<file path="config.mk">
export PLATFORM = ihp-sg13g2
export DESIGN_NAME = ym_cnt_ring
export DESIGN_NICKNAME = d
export VERILOG_FILES = /design/src/rtl/ym_lib_pkg.sv /design/src/rtl/ym_cnt_step.sv /design/src/rtl/ym_cnt_ring.sv
export SDC_FILE = /design/constraint.sdc
export NUM_CORES = 1
export LEC_CHECK = 0
export ABC_CLOCK_PERIOD_IN_PS = 1700
export BUFFER_PORTS_ARGS = -buffer_cell sg13g2_buf_4
export CAP_MARGIN = 10
export CORE_ASPECT_RATIO = 0.6
export CORE_MARGIN = 20
export CORE_UTILIZATION = 57
export DETAILED_ROUTE_END_ITERATION = 10
export GPL_TIMING_DRIVEN = 0
export HOLD_SLACK_MARGIN = 0.15
export PLACE_DENSITY = 0.79
export SYNTH_ARGS = -nofsm -noshare
export SYNTH_HDL_FRONTEND = slang
export SYNTH_SLANG_ARGS = --single-unit
</file>
<file path="constraint.sdc">
create_clock -name MCLK -period 1.7 [get_ports MCLK]
set_input_delay 0.34 -clock MCLK [delete_from_list [all_inputs] [get_ports MCLK]]
set_output_delay 0.34 -clock MCLK [all_outputs]
set_load 0.02 [all_outputs]
</file>
<file path="src/rtl/ym_lib_pkg.sv">
// Shared helpers and encodings for the ym counter cells.
// Imported by the single-slot step logic and the ring bank.
package ym_lib_pkg;

  // Direction encoding of the dec input.
  localparam logic YM_CNT_INC = 1'b0;
  localparam logic YM_CNT_DEC = 1'b1;

  // clog2 with a floor of 1, so a one-entry index still has a real bit.
  function automatic int ym_clog2_min1(input int n);
    int w;
    w = $clog2(n);
    return (w < 1) ? 1 : w;
  endfunction

endpackage

</file>
<file path="src/rtl/ym_cnt_step.sv">
// Combinational update of one counter slot: base select, +/-1, carry/borrow,
// clear and optional saturation. Shared by ring banks and single-slot counters.
module ym_cnt_step
  import ym_lib_pkg::*;
#(
  parameter int DATA_WIDTH = 8,
  parameter bit SATURATE   = 1'b0
) (
  input  logic [DATA_WIDTH-1:0] cur,
  input  logic                  c_in,
  input  logic                  dec,
  input  logic                  load,
  input  logic [DATA_WIDTH-1:0] load_val,
  input  logic                  clr,
  output logic                  c_out,
  output logic [DATA_WIDTH-1:0] next
);

  logic [DATA_WIDTH-1:0] base;
  logic [DATA_WIDTH:0]   raw;

  // NOTE: combinational logic uses blocking '=' and gives every output a
  // default first, so no path leaves a value held and no latch is inferred.
  always_comb begin
    base = load ? load_val : cur;
    raw  = {1'b0, base};
    case (dec)
      YM_CNT_INC: raw = {1'b0, base} + {{DATA_WIDTH{1'b0}}, c_in};
      YM_CNT_DEC: raw = {1'b0, base} - {{DATA_WIDTH{1'b0}}, c_in};
      default:    raw = {1'b0, base};
    endcase

    // The extra top bit is set exactly when all-ones+1 or 0-1 occurred.
    c_out = raw[DATA_WIDTH];

    if (clr)
      next = '0;
    else if (SATURATE && c_out)
      next = base;
    else
      next = raw[DATA_WIDTH-1:0];
  end

endmodule

</file>
<file path="src/rtl/ym_cnt_ring.sv">
// Time-multiplexed bank of CHANNELS counters held in one rotating shift ring.
// ring[0] is the head; its updated value re-enters at the tail on each advance.
module ym_cnt_ring
  import ym_lib_pkg::*;
#(
  parameter int DATA_WIDTH = 8,
  parameter int CHANNELS   = 6,
  parameter bit SATURATE   = 1'b0,
  localparam int SLOT_W    = ym_clog2_min1(CHANNELS)
) (
  input  logic                  MCLK,
  input  logic                  reset,
  input  logic                  en,
  input  logic                  sync,
  input  logic                  c_in,
  input  logic                  dec,
  input  logic                  load,
  input  logic [DATA_WIDTH-1:0] load_val,
  input  logic                  clr,
  output logic [DATA_WIDTH-1:0] val,
  output logic [SLOT_W-1:0]     slot,
  output logic                  last,
  output logic                  c_out
);

  logic [DATA_WIDTH-1:0] ring [CHANNELS];
  logic [DATA_WIDTH-1:0] next;

  ym_cnt_step #(
    .DATA_WIDTH (DATA_WIDTH),
    .SATURATE   (SATURATE)
  ) u_step (
    .cur      (ring[0]),
    .c_in     (c_in),
    .dec      (dec),
    .load     (load),
    .load_val (load_val),
    .clr      (clr),
    .c_out    (c_out),
    .next     (next)
  );

  assign val  = ring[0];
  assign last = (slot == SLOT_W'(CHANNELS - 1));

  // NOTE: the ring is a handful of flops, not a RAM, so every entry is reset;
  // this keeps X out of val/c_out from the first cycle after reset.
  always_ff @(posedge MCLK or posedge reset) begin
    if (reset) begin
      for (int i = 0; i < CHANNELS; i++)
        ring[i] <= '0;
    end else if (en) begin
      for (int i = 0; i < CHANNELS - 1; i++)
        ring[i] <= ring[i + 1];
      ring[CHANNELS - 1] <= next;
    end
  end

  // Slot label only; sync relabels the incoming head without touching data.
  always_ff @(posedge MCLK or posedge reset) begin
    if (reset)
      slot <= '0;
    else if (en)
      slot <= (sync || last) ? '0 : slot + SLOT_W'(1);
  end

endmodule

</file>
======== After elaboration in Yosys (flattened, before gate mapping) ========
Index checks and enable logic that the tools add are counted.
operators by class
  $add $sub $neg .......................... 3
  reduce and logical (&&, ||, !) cells .... 1
  muxes and demuxes ....................... 4
  eq/ne operators ......................... 1
  bitwise logic cells ..................... 1
operators with widths
  kind                   count
  $pmux W9 S2            1
  $mux W8                2
  $add A8 B1 Y9          1
  $sub A8 B1 Y9          1
  $add A3 B1 Y3 const B  1
  $eq A3 B3 Y1 const B   1
  $mux W3                1
  $logic_or A1 B1 Y1     1
  $not A1 Y1             1
storage, ports and cells
  register bits ........................... 51
  logic and storage cells ................. 17

======== Longest topological paths before layout ========
Gate-level depths: netlist of the first run.
  depth in word-level cells ............... 4
  depth in mapped cells ................... 8

======== Modules after synthesis ========
From an unflattened synthesis of the first run, not the netlist that was laid out.
second synthesis, totals
  cell total of the unflattened synthesis .. 197
  area total of the unflattened synthesis .. 4574.1 µm²
by module, submodules not included
  module       instances  area an instance (µm²)  cells each
  ym_cnt_ring  1          3750.4                  126
  ym_cnt_step  1          823.7                   71

======== Worst setup path after synthesis of the first run ========
No wires, ideal clock.
  path kind ............................... input to output
  start point ............................. input port load
  end point ............................... output port c_out
  stages .................................. 6
  data arrival time ....................... 1128 ps
  data required time ...................... 1360 ps
  setup slack ............................. 232 ps
  path through ............................ buf_8 > mux2_1 > o21ai_1 > nor3_1 > o21ai_1 > o21ai_1
between the ends
  word-level cells in the longest chain between the ends .. 3
  elaborated cells on any way between the ends .. 4
  classes of those cells .................. add/sub (2); mux (2)
RTL lines
  element                                         RTL line                              text
  start, declared                                 ym_cnt_ring.sv:17                     input logic load,
  $mux W8 (*)                                     ym_cnt_step.sv:25                     base = load ? load_val : cur;
  $sub A8 B1 Y9 or $add A8 B1 Y9 (tied branches)  ym_cnt_step.sv:29, ym_cnt_step.sv:28
  $pmux W9 S2 (*)                                 ym_cnt_step.sv:27                     case (dec)
  end, declared                                   ym_cnt_ring.sv:23                     output logic c_out
Every way passes the cells marked *; elsewhere a longest branch is shown, timed or not.

======== Worst setup path in the final report of the first run ========
  start point ............................. register ring, in the netlist val[0]
  end point ............................... output port c_out
between the ends
  word-level cells in the longest chain between the ends .. 3
  elaborated cells on any way between the ends .. 4
  classes of those cells .................. add/sub (2); mux (2)
RTL lines
  element                                         RTL line                              text
  start, declared                                 ym_cnt_ring.sv:26                     logic [DATA_WIDTH-1:0] ring [CHANNELS];
  start signal, assigned by index                 ym_cnt_ring.sv:54                     ring[i] <= ring[i + 1];
  start signal, assigned by index                 ym_cnt_ring.sv:55                     ring[CHANNELS - 1] <= next;
  $mux W8 (*)                                     ym_cnt_step.sv:25
  $sub A8 B1 Y9 or $add A8 B1 Y9 (tied branches)  ym_cnt_step.sv:29, ym_cnt_step.sv:28
  $pmux W9 S2 (*)                                 ym_cnt_step.sv:27
Marks and branches as above.

==> impl_results.md, run 1 <==
* Max H-tree Level at 3
* Critical Path RT at 1.36 ns
* Initial DRC Count at 69
* Wl on Metal2 at 3993 um
* R2R Path End: ring[6]
* Chip Height at 107.6 um
* Largest net degree at the start of global routing at 9
* Antenna Cells at 0
* Average cell area after synthesis at 21.78 um^2
* Core Area at 0.007218 mm^2
* Rows at 17
* Most used flip-flop cell after synthesis: dfrbpq_1
* RR Startpoint: val[0]
* Max-fanout violation count at 0
* WL Metal4 at 273 um
* Initial Util at 60.06%
* Top cells by count, synth: dfrbpq_1 (51), mux2_1 (50), buf_1 (14), o21ai_1 (11)
* Via/cell ratio at 6.597
* Clock Sinks at 51
* Gp weighted congestion at 0.4849
* Area leader, netlist: dfrbpq_1
* Tot GR Track Use at 6.597%
* Largest family of logic cells by synthesized area: multiplexers
* Post-layout net count at 271
* Dpl cell area at 0.004821 mm^2
* Pre-CTS worst setup slack at -0.01088 ns
* Setup CP Type: flip-flop to primary output
* Area Overhead vs Synth at 16.07%
* Routed vias at 1,702
* R2r worst-path depth at 7
* Combinational Power Share at 17.8%
* Residual DRC at 0
* Port Buffer Count at 26
* Top-count cell post-synth: dfrbpq_1
* Post-synthesis simple-gate area fraction at 9.879%
* CP arrival at 1.27 ns
* Fraction of layout cells with a size suffix above 1 at 16.28%
* Clk root buf: buf_4
* FF+latch count, synth at 51
* CP endpoint kind: primary output
* Hpwl dp at 5744 um
* Tap cell count at 0
* Total global routing overflow at 0
* Hold path startpoint: ring[4]
* Final hold viol count at 0
* CTS tree: built
* Clock Latency Late Sink at 0.23 ns
* First-pass GRT wire length at 11,980 um
* Max Slew Vio Count at 0
* Final instance area at 0.005031 mm^2
* Endpoints failing setup at 0
* Clock skew at 0.006385 ns
* Cells after Synth at 199
* Die width at 152.6 um
* Final ANT Viol Nets at 0
* Measured slew at the worst slew-check pin at 0.2694 ns
* Avg WL per Cell at 29.01 um
* Outcome: completed
* Routed wl Metal3 at 3219 um
* R2r setup slk at 0.45 ns
* Max Cap Violations at 0
* Net Switching at 0.6345 mW
* Hold path depth at 2
* Post-route setup TNS at 0 ns
* Worst-path clk slew at 0.05 ns
* Synth Warn # at 1
* Net Count, Synth at 215
* Die Footprint at 0.01641 mm^2
* Final critical-path share of the clock period at 94.87%
* Clock Path Buffers at 2
* CP max FO at 5
* Setup ws final at 0.08716 ns
* Initial antenna violation count at 0
* Share of Yosys cell area claimed by the top area cell type at 57.64%
* Switching Share at 19.96%
* Sequential share of the synthesized area at 57.64%
* Worst VDD drop at 0.007451 V
* Hold WC Path Type: flip-flop to flip-flop
* # hold bufs at CTS at 0
* Count of distinct cell types in the synthesized netlist at 27
* Min cycle time layout at 1.613 ns
* Drt total wl at 7485 um
* Number of global-route vias before repair at 1,787
* Rel. slew slack at 89.26%
* Clock power frac at 14.7%
* Mux cell area share after synthesis at 20.93%
* Fmax at 620.0 MHz
* First drt pass iteration count at 4
* PD cells at 631.9 mW/mm^2
* Compound-Gate Fraction of Synth Area at 5.146%
* Leak at 174.3 nW
* CTS Buf Count at 9
* Top cells by area, synth: dfrbpq_1 (58%), mux2_1 (21%), buf_1 (2.3%)
* XOR/XNOR Fraction of Synth Area at 2.679%
* Hold EP: ring[4]
* Int Pwr at 2.545 mW
* CP startpoint kind: flip-flop
* Synthesized area at 0.004335 mm^2
* Num ports at 29
* Sequential power share at 67.5%
worst max path at each step:
| stage | from | to | slack, ns | cells past startpoint |
|---|---|---|---|---|
| final | val[0] | c_out | 0.09 | 6 |
| after CTS | load | c_out | 0.005 | 9 |
| after global routing | val[0] | c_out | -0.04 | 6 |
| after detailed placement | load | c_out | -0.01 | 8 |
| after global placement | reset | val[5] | -0.06 | 2 |
| after floorplan | load | c_out | 0.23 | 6 |
cell usage in the layout (no fill, tap or decap), types with 4 or more instances in the layout:
cell type	netlist	routed
nor2_1	8	8
inv_1	5	10
a21oi_1	7	5
dfrbpq_1	51	51
buf_4	0	35
nor4_1	4	4
xnor2_1	6	6
buf_1	14	32
nor2b_1	7	6
nand2b_1	8	8
mux2_1	50	50
o21ai_1	11	11
power by group through the flow:
stage	logic (mW)	clock network (mW)	registers [mW]
2_1_floorplan	0.372	0	2.12
3_3_place_gp	0.524	0	2.16
5_1_grt	0.613	0.513	2.17
4_1_cts	0.559	0.475	2.15
3_5_place_dp	0.550	0	2.17
6_report	0.565	0.469	2.15
critical path: stages, from the launching register on:
cell	delay [ns]
dfrbpq_1	0.21
mux2_1	0.16
o21ai_1	0.25
nor3_2	0.08
o21ai_1	0.15
o21ai_1	0.10
buf_4	0.10
registers in the layout, indices dropped and copies added, names as in the netlist:
register and flops:
slot 3, val 8, ring 40
what timing repair did:
item                                    CTS  global route
endpoints found under the setup margin    1             1
setup buffers                             0             4
resized for setup                         1             4
pin swaps                                 0             3
per-layer routing:
layer	vias up	part of all wire, %	global-route usage, %
Metal5	-	0	0
Metal3	51	43	10.01
Metal1	847	-	-
Metal2	804	53	17.58
Metal4	0	3.6	0
stage by stage:
stage          hold WS [ns]  instances  util [%]  total power [mW]
2_1_floorplan        0.2675        199         -             2.493
3_3_place_gp         0.2844        225     65.28             2.681
3_5_place_dp         0.2865        240     66.79             2.718
4_1_cts              0.3013        254     69.05             3.180
5_1_grt              0.3258        258     69.71             3.297
6_report             0.3061        258     69.71             3.180
logic make-up (layout without fill, tap and decap cells):
group | Yosys count | in the layout
xor gates and xnor gates | 8 | 8
and+or+nand+nor | 46 | 46
DFF | 51 | 51
muxes | 50 | 50
buffers and inverters | 21 | 80
AOI/OAI and AO/OA | 23 | 23
area by class of cell:
type / instances / area (um^2)
clock inverter: 5 / 27.22
multi-input combinational: 127 / 1696
sequential: 51 / 2498
fill: 303 / 2186
timing repair buffer: 45 / 517.1
clock buffer: 9 / 130.6
buffer: 16 / 134.3
inverter: 5 / 27.22
No activity file was read; power rests on OpenSTA's default activity.
==> run 2: changes to the inputs <==
--- a/config.mk
+++ b/config.mk
@@ -10,11 +10,12 @@
 export CAP_MARGIN = 10
 export CORE_ASPECT_RATIO = 0.6
 export CORE_MARGIN = 20
-export CORE_UTILIZATION = 57
+export CORE_UTILIZATION = 59
+export CTS_BUF_LIST = sg13g2_buf_8
 export DETAILED_ROUTE_END_ITERATION = 10
 export GPL_TIMING_DRIVEN = 0
 export HOLD_SLACK_MARGIN = 0.15
-export PLACE_DENSITY = 0.79
+export PLACE_DENSITY = 0.81
 export SYNTH_ARGS = -nofsm -noshare
 export SYNTH_HDL_FRONTEND = slang
 export SYNTH_SLANG_ARGS = --single-unit
==> run 2 against run 1 <==
Non-clock buffer count unchanged. Maximum frequency fell by 1.2%. Clock power grew 48%. Worst setup slack worse by 0.020 ns. Die area decreased by 2.3%. Combinational power barely moved. Final cell count stayed put. Register-to-register slack is essentially flat. Core utilization grew 6.8 points. Total power rose by 7.1%. Sequential share of layout area fell by 0.74 points. Critical path type is now primary input to primary output. Critical endpoint unchanged. Largest cell class unchanged. Largest power group unchanged.
==> impl_results.md, run 2 (synthesized netlist as in run 1, its figures left out) <==
* CTS Buf Count at 9 (unchanged)
* Max Cap Violations at 0 (unchanged)
* Avg WL per Cell at 29.15 um (was 29.01 um)
* Largest delay share family, worst path: buffers and inverters (was compound AO/OA/AOI/OAI gates)
* Total global routing overflow at 0 (unchanged)
* Clock skew at 0.004216 ns (was 0.006385 ns)
* Commonest non-fill, non-tap cell in the layout: dfrbpq_1 (unchanged)
* Hpwl dp at 5862 um (was 5744 um)
* Switching Share at 19.30% (was 19.96%)
* Final instance area at 0.005108 mm^2 (was 0.005031 mm^2)
* Critical Path RT at 1.36 ns (about the same)
* Setup CP Type: primary input to primary output (was flip-flop to primary output)
* CP startpoint kind: primary input (was flip-flop)
* Fillers at 250 (was 303)
* WL Metal4 at 316 um (was 273 um)
* Num ports at 29 (unchanged)
* Final hold viol count at 0 (unchanged)
* Largest net degree at the start of global routing at 9 (unchanged)
* Int Pwr at 2.748 mW (was 2.545 mW)
* Tot GR Track Use at 6.984% (was 6.597%)
* Most flops, register: ring (unchanged)
* Drt total wl at 7521 um (was 7485 um)
* Routed vias at 1,674 (was 1,702)
* Min cycle time layout at 1.633 ns (was 1.613 ns)
* Fmax at 612.4 MHz (was 620.0 MHz)
* Worst-path clk slew at 0.03 ns (was 0.05 ns)
* Max H-tree Level at 3 (unchanged)
* Tap cell count at 0 (unchanged)
* Max-fanout violation count at 0 (unchanged)
* CTS tree: built (unchanged)
* Max layer used: Metal4 (unchanged)
* Clock Latency Late Sink at 0.18 ns (was 0.23 ns)
* Post-layout net count at 271 (unchanged)
* Number of global-route vias before repair at 1,763 (was 1,787)
* Clock power frac at 20.4% (was 14.7%)
* CP max FO at 8 (was 5)
* Via/cell ratio at 6.488 (was 6.597)
* Rel. slew slack at 88.65% (was 89.26%)
* Die width at 150.7 um (was 152.6 um)
* Wl on Metal2 at 4082 um (was 3993 um)
* Clock Path Buffers at 2 (unchanged)
* Routed wl Metal3 at 3122 um (was 3219 um)
* Fraction of layout cells with a size suffix above 1 at 16.28% (unchanged)
* Setup ws final at 0.06719 ns (was 0.08716 ns)
* Rows at 16 (was 17)
* CP endpoint kind: primary output (unchanged)
* Gp weighted congestion at 0.4531 (was 0.4849)
* Port Buffer Count at 26 (unchanged)
* Chip Height at 106.4 um (was 107.6 um)
* Hold WC Path Type: flip-flop to flip-flop (unchanged)
* First-pass GRT wire length at 12,170 um (was 11,980 um)
* Clk root buf: buf_8 (was buf_4)
* Area Overhead vs Synth at 17.83% (was 16.07%)
* Residual DRC at 0 (unchanged)
* Final total power at 3.406 mW (was 3.180 mW)
* Initial DRC Count at 104 (was 69)
* Max FFs per register at 40 (unchanged)
* Leak at 140.3 nW (was 174.3 nW)
* Max Slew Vio Count at 0 (unchanged)
* Initial antenna violation count at 0 (unchanged)
* Max stage delay on crit path at 0.24 ns (was 0.25 ns)
* Unrepaired setup endpoints after global routing: false
* Finished Core Util at 76.49% (was 69.71%)
* CP arrival at 1.29 ns (was 1.27 ns)
* Most frequent CP cell: buf_2 (was o21ai_1)
* Measured slew at the worst slew-check pin at 0.2845 ns (was 0.2694 ns)
* Pre-CTS worst setup slack at -0.02888 ns (was -0.01088 ns)
* Combinational Power Share at 16.5% (was 17.8%)
* Final ANT Viol Nets at 0 (unchanged)
* Sequential power share at 63.0% (was 67.5%)
* Dpl cell area at 0.004821 mm^2 (unchanged)
* PD cells at 666.8 mW/mm^2 (was 631.9 mW/mm^2)
* Final critical-path share of the clock period at 96.05% (was 94.87%)
* Worst-path cell chain: buf_8 > buf_2 > buf_2 > mux2_1 > or4_1 > o21ai_1 > buf_4 (was mux2_1 > o21ai_1 > nor3_2 > o21ai_1 > o21ai_1 > buf_4)
* Clock Sinks at 51 (unchanged)
* Antenna Cells at 0 (unchanged)
* Endpoints failing setup at 0 (unchanged)
* Initial Util at 64.92% (was 60.06%)
* Worst VDD drop at 0.008486 V (was 0.007451 V)
* WP buf/inv at 4 (was 1)
* Most frequent cells in the layout: dfrbpq_1 (51), mux2_1 (50), buf_1 (31) (was dfrbpq_1 (51), mux2_1 (50), buf_4 (35))
* Core Area at 0.006677 mm^2 (was 0.007218 mm^2)
* First drt pass iteration count at 4 (unchanged)
* Outcome: completed (unchanged)
* Slowest CP cell: mux2_1 (was o21ai_1)
* Net Switching at 0.6573 mW (was 0.6345 mW)
* Die Footprint at 0.01603 mm^2 (was 0.01641 mm^2)
run 2: changes by cell type in the layout (fill, tap and decap cells not counted):
cell    previous run  this run
buf_1             32        31
buf_2              2         3
buf_8              1        10
nor3_1             3         4
buf_4             35        26
nor3_2             1         0
run 2: path summary, 6_finish.rpt:
check,slack (ns),depth (start not counted),end,from
worst min register to register,0.29,2,ring[5],ring[5]
worst max-delay path,0.07,7,c_out,load
min in group asynchronous,0.57,3,ring[39],reset
max in group asynchronous,0.60,5,ring[15],reset
worst max register to register,0.45,8,ring[4],val[0]
worst min-delay path,0.29,2,ring[5],ring[5]
run 2: layer usage:
layer	global-route usage (%)	vias to the layer above
Metal1	-	849
Metal2	18.57	772
Metal3	10.40	53
Metal4	0	0
Metal5	0	-
run 2: worst min-delay path, delay by kind of cell (launching register included):
| family | cells | cell delay [ns] |
|---|---|---|
| compound gates | 1 | 0.04 |
| flops | 1 | 0.18 |
| simple gates | 1 | 0.04 |
run 2: stage by stage:
step / TNS, ns / cells / hold slack, ns
after global routing: 0 / 258 / 0.3168
after floorplan: 0 / 199 / 0.2675
final: 0 / 258 / 0.2947
after global placement: -2.376 / 225 / 0.2810
after CTS: 0 / 254 / 0.2976
after detailed placement: -0.02888 / 240 / 0.2871
run 2: timing repair:
item,4_1_cts,5_1_grt
setup buffers,0,4
hold endpoints to repair,0,0
pin swaps,0,1
endpoints found under the setup margin,1,1
gates resized for setup,2,2
hold buffers,0,0
run 2: power by group through the flow:
stage               sequential [mW]  clock, mW  combinational [mW]
floorplan                      2.12          0               0.372
global placement               2.16          0               0.524
detailed placement             2.16          0               0.549
CTS                            2.15      0.701               0.554
global route                   2.17      0.741               0.614
finish                         2.15      0.696               0.563
run 2: final cells by class:
cell class	count	area (um^2)	area share, %
multi-input combinational	127	1689	33.07
inverter	5	27.22	0.5329
clock inverter	5	27.22	0.5329
sequential	51	2498	48.92
buffer	16	134.3	2.629
timing repair buffer	45	518.9	10.16
clock buffer	9	212.3	4.156
==> run 3: changes to the inputs <==
--- a/config.mk
+++ b/config.mk
@@ -9,13 +9,13 @@
 export BUFFER_PORTS_ARGS = -buffer_cell sg13g2_buf_4
 export CAP_MARGIN = 10
 export CORE_ASPECT_RATIO = 0.6
-export CORE_MARGIN = 20
+export CORE_MARGIN = 30
 export CORE_UTILIZATION = 59
 export CTS_BUF_LIST = sg13g2_buf_8
 export DETAILED_ROUTE_END_ITERATION = 10
 export GPL_TIMING_DRIVEN = 0
 export HOLD_SLACK_MARGIN = 0.15
-export PLACE_DENSITY = 0.81
+export PLACE_DENSITY = 0.83
 export SYNTH_ARGS = -nofsm -noshare
 export SYNTH_HDL_FRONTEND = slang
 export SYNTH_SLANG_ARGS = --single-unit
==> run 3 against run 2 <==
Via count down 4.1%. Highest routed layer unchanged. Design area down 0.18%. Non-clock buffer count down 1. First-iteration DRC count down 13%. Worst setup slack worse by 0.036 ns. Core utilization down 4.6 points. Critical path depth up 2. Register-to-register slack about the same.
==> impl_results.md, run 3 (synthesized netlist as in run 1, its figures left out) <==
* Clock Latency Late Sink at 0.17 ns (was 0.18 ns)
* Tap cell count at 0 (unchanged)
* Max H-tree Level at 3 (unchanged)
* Commonest non-fill, non-tap cell in the layout: dfrbpq_1 (unchanged)
* PD cells at 666.5 mW/mm^2 (was 666.8 mW/mm^2)
* WP buf/inv at 4 (unchanged)
* Max Cap Violations at 0 (unchanged)
* Fraction of layout cells with a size suffix above 1 at 15.95% (was 16.28%)
* Routed vias at 1,605 (was 1,674)
* Most flops, register: ring (unchanged)
* Wl on Metal2 at 4336 um (was 4082 um)
* Measured slew at the worst slew-check pin at 0.2957 ns (was 0.2845 ns)
* # hold bufs at CTS at 0 (unchanged)
* R2R Path End: ring[3] (was ring[4])
* Final ANT Viol Nets at 0 (unchanged)
* Largest net degree at the start of global routing at 9 (unchanged)
* Final hold viol count at 0 (unchanged)
* Max-fanout violation count at 0 (unchanged)
* Hold WC Path Type: flip-flop to flip-flop (unchanged)
* R2r worst-path depth at 7 (was 8)
* Number of global-route vias before repair at 1,778 (was 1,763)
* Port Buffer Count at 26 (unchanged)
* Hold path depth at 2 (unchanged)
* Die Footprint at 0.02157 mm^2 (was 0.01603 mm^2)
* Fmax at 599.2 MHz (was 612.4 MHz)
* Antenna Cells at 0 (unchanged)
* Tot GR Track Use at 5.005% (was 6.984%)
* Initial Util at 61.10% (was 64.92%)
* Initial DRC Count at 91 (was 104)
* RR Startpoint: val[0] (unchanged)
* Slowest CP cell: nor3_1 (was mux2_1)
* First drt pass iteration count at 4 (unchanged)
* Via/cell ratio at 6.245 (was 6.488)
* Worst-path clk slew at 0.03 ns (about the same)
* Num ports at 29 (unchanged)
* Clk root buf: buf_8 (unchanged)
* CP arrival at 1.33 ns (was 1.29 ns)
* Die width at 170.7 um (was 150.7 um)
* Hold path startpoint: ring[5] (unchanged)
* Setup CP Type: primary input to primary output (unchanged)
* CTS Buf Count at 9 (unchanged)
* Chip Height at 126.4 um (was 106.4 um)
* Final total power at 3.398 mW (was 3.406 mW)
* Hold EP: ring[5] (unchanged)
* CP max FO at 8 (unchanged)
* Drt total wl at 7744 um (was 7521 um)
* Worst-path cell chain: buf_8 > buf_2 > buf_2 > nor2b_2 > a21oi_2 > nor3_1 > o21ai_1 > o21ai_1 > buf_4 (was buf_8 > buf_2 > buf_2 > mux2_1 > or4_1 > o21ai_1 > buf_4)
* Initial antenna violation count at 0 (unchanged)
* Gp weighted congestion at 0.4763 (was 0.4531)
* Clock Sinks at 51 (unchanged)
* WL Metal4 at 64 um (was 316 um)
* Total global routing overflow at 0 (unchanged)
* Routed wl Metal3 at 3343 um (was 3122 um)
* Area Overhead vs Synth at 17.62% (was 17.83%)
* Max stage delay on crit path at 0.14 ns (was 0.24 ns)
* Clock skew at 0.002880 ns (was 0.004216 ns)
* Min cycle time layout at 1.669 ns (was 1.633 ns)
* R2r setup slk at 0.44 ns (was 0.45 ns)
* Clock Path Buffers at 2 (unchanged)
* Residual DRC at 0 (unchanged)
* Core Area at 0.007094 mm^2 (was 0.006677 mm^2)
* CP startpoint kind: primary input (unchanged)
* Most frequent cells in the layout: dfrbpq_1 (51), mux2_1 (50), buf_1 (31) (unchanged)
* Outcome: completed (unchanged)
* Final critical-path share of the clock period at 98.16% (was 96.05%)
* Dpl cell area at 0.004821 mm^2 (unchanged)
* Max FFs per register at 40 (unchanged)
* First-pass GRT wire length at 12,090 um (was 12,170 um)
* Hpwl dp at 5944 um (was 5862 um)
* Worst VDD drop at 0.006086 V (was 0.008486 V)
* Largest delay share family, worst path: buffers and inverters (unchanged)
* CTS tree: built (unchanged)
* Max Slew Vio Count at 0 (unchanged)
* Leak at 164.3 nW (was 140.3 nW)
* Rel. slew slack at 88.21% (was 88.65%)
* Endpoints failing setup at 0 (unchanged)
* Avg WL per Cell at 30.13 um (was 29.15 um)
* Rows at 17 (was 16)
* Final instance area at 0.005098 mm^2 (was 0.005108 mm^2)
* Critical Path RT at 1.36 ns (about the same)
* Post-layout net count at 270 (was 271)
* CP endpoint kind: primary output (unchanged)
-- run 3: metrics by stage --
step	util, %	hold slack [ns]	instances	setup slack (ns)	TNS (ns)
floorplan	-	0.2675	199	0.2319	0
global placement	66.42	0.2812	225	-0.09039	-3.883
detailed placement	67.95	0.2850	240	0.002739	0
CTS	71.41	0.2948	254	0.02400	0
global route	71.87	0.3124	257	-0.01492	-0.01492
finish	71.87	0.2937	257	0.03124	0
-- run 3: timing repair --
| item | 4_1_cts | 5_1_grt |
|---|---|---|
| resized for setup | 1 | 3 |
| setup buffers | 0 | 3 |
| hold endpoints to repair | 0 | 0 |
| pin swaps | 0 | 1 |
| setup endpoints to repair | 1 | 1 |
-- run 3: how the worst max path moves through the flow --
stage              to  slack (ns)  startpoint  cells past startpoint
2_1_floorplan   c_out        0.23        load                      6
3_3_place_gp   val[5]       -0.09       reset                      2
3_5_place_dp    c_out       0.003        load                      8
4_1_cts         c_out        0.02        load                      9
5_1_grt         c_out       -0.01        load                      9
6_report        c_out        0.03        load                      9
-- run 3: tightest hold or removal path, cell delays in order, from the launching register on --
cell and delay, ns:
dfrbpq_1 0.18, nand2b_1 0.04, o21ai_1 0.04
-- run 3: power by group --
part / internal [mW] / switching (mW) / total (mW)
Sequential: 2.02 / 0.124 / 2.15
Combinational: 0.324 / 0.238 / 0.562
Clock: 0.398 / 0.291 / 0.689
-- run 3: area by class of cell --
| type | instances | area [um^2] |
|---|---|---|
| Sequential cell | 51 | 2498 |
| Fill cell | 303 | 1996 |
| Multi-Input combinational cell | 127 | 1689 |
| Timing Repair Buffer | 44 | 509.8 |
| Clock buffer | 9 | 212.3 |
| Buffer | 16 | 134.3 |
| Clock inverter | 5 | 27.22 |
| Inverter | 5 | 27.22 |
-- run 3: per-layer routing --
layer | track usage, % | share of wire [%] | vias up
Metal1 | - | - | 844
Metal2 | 12.54 | 56 | 743
Metal3 | 7.979 | 43 | 18
Metal4 | 0 | 0.83 | 0
Metal5 | 0 | 0 | -
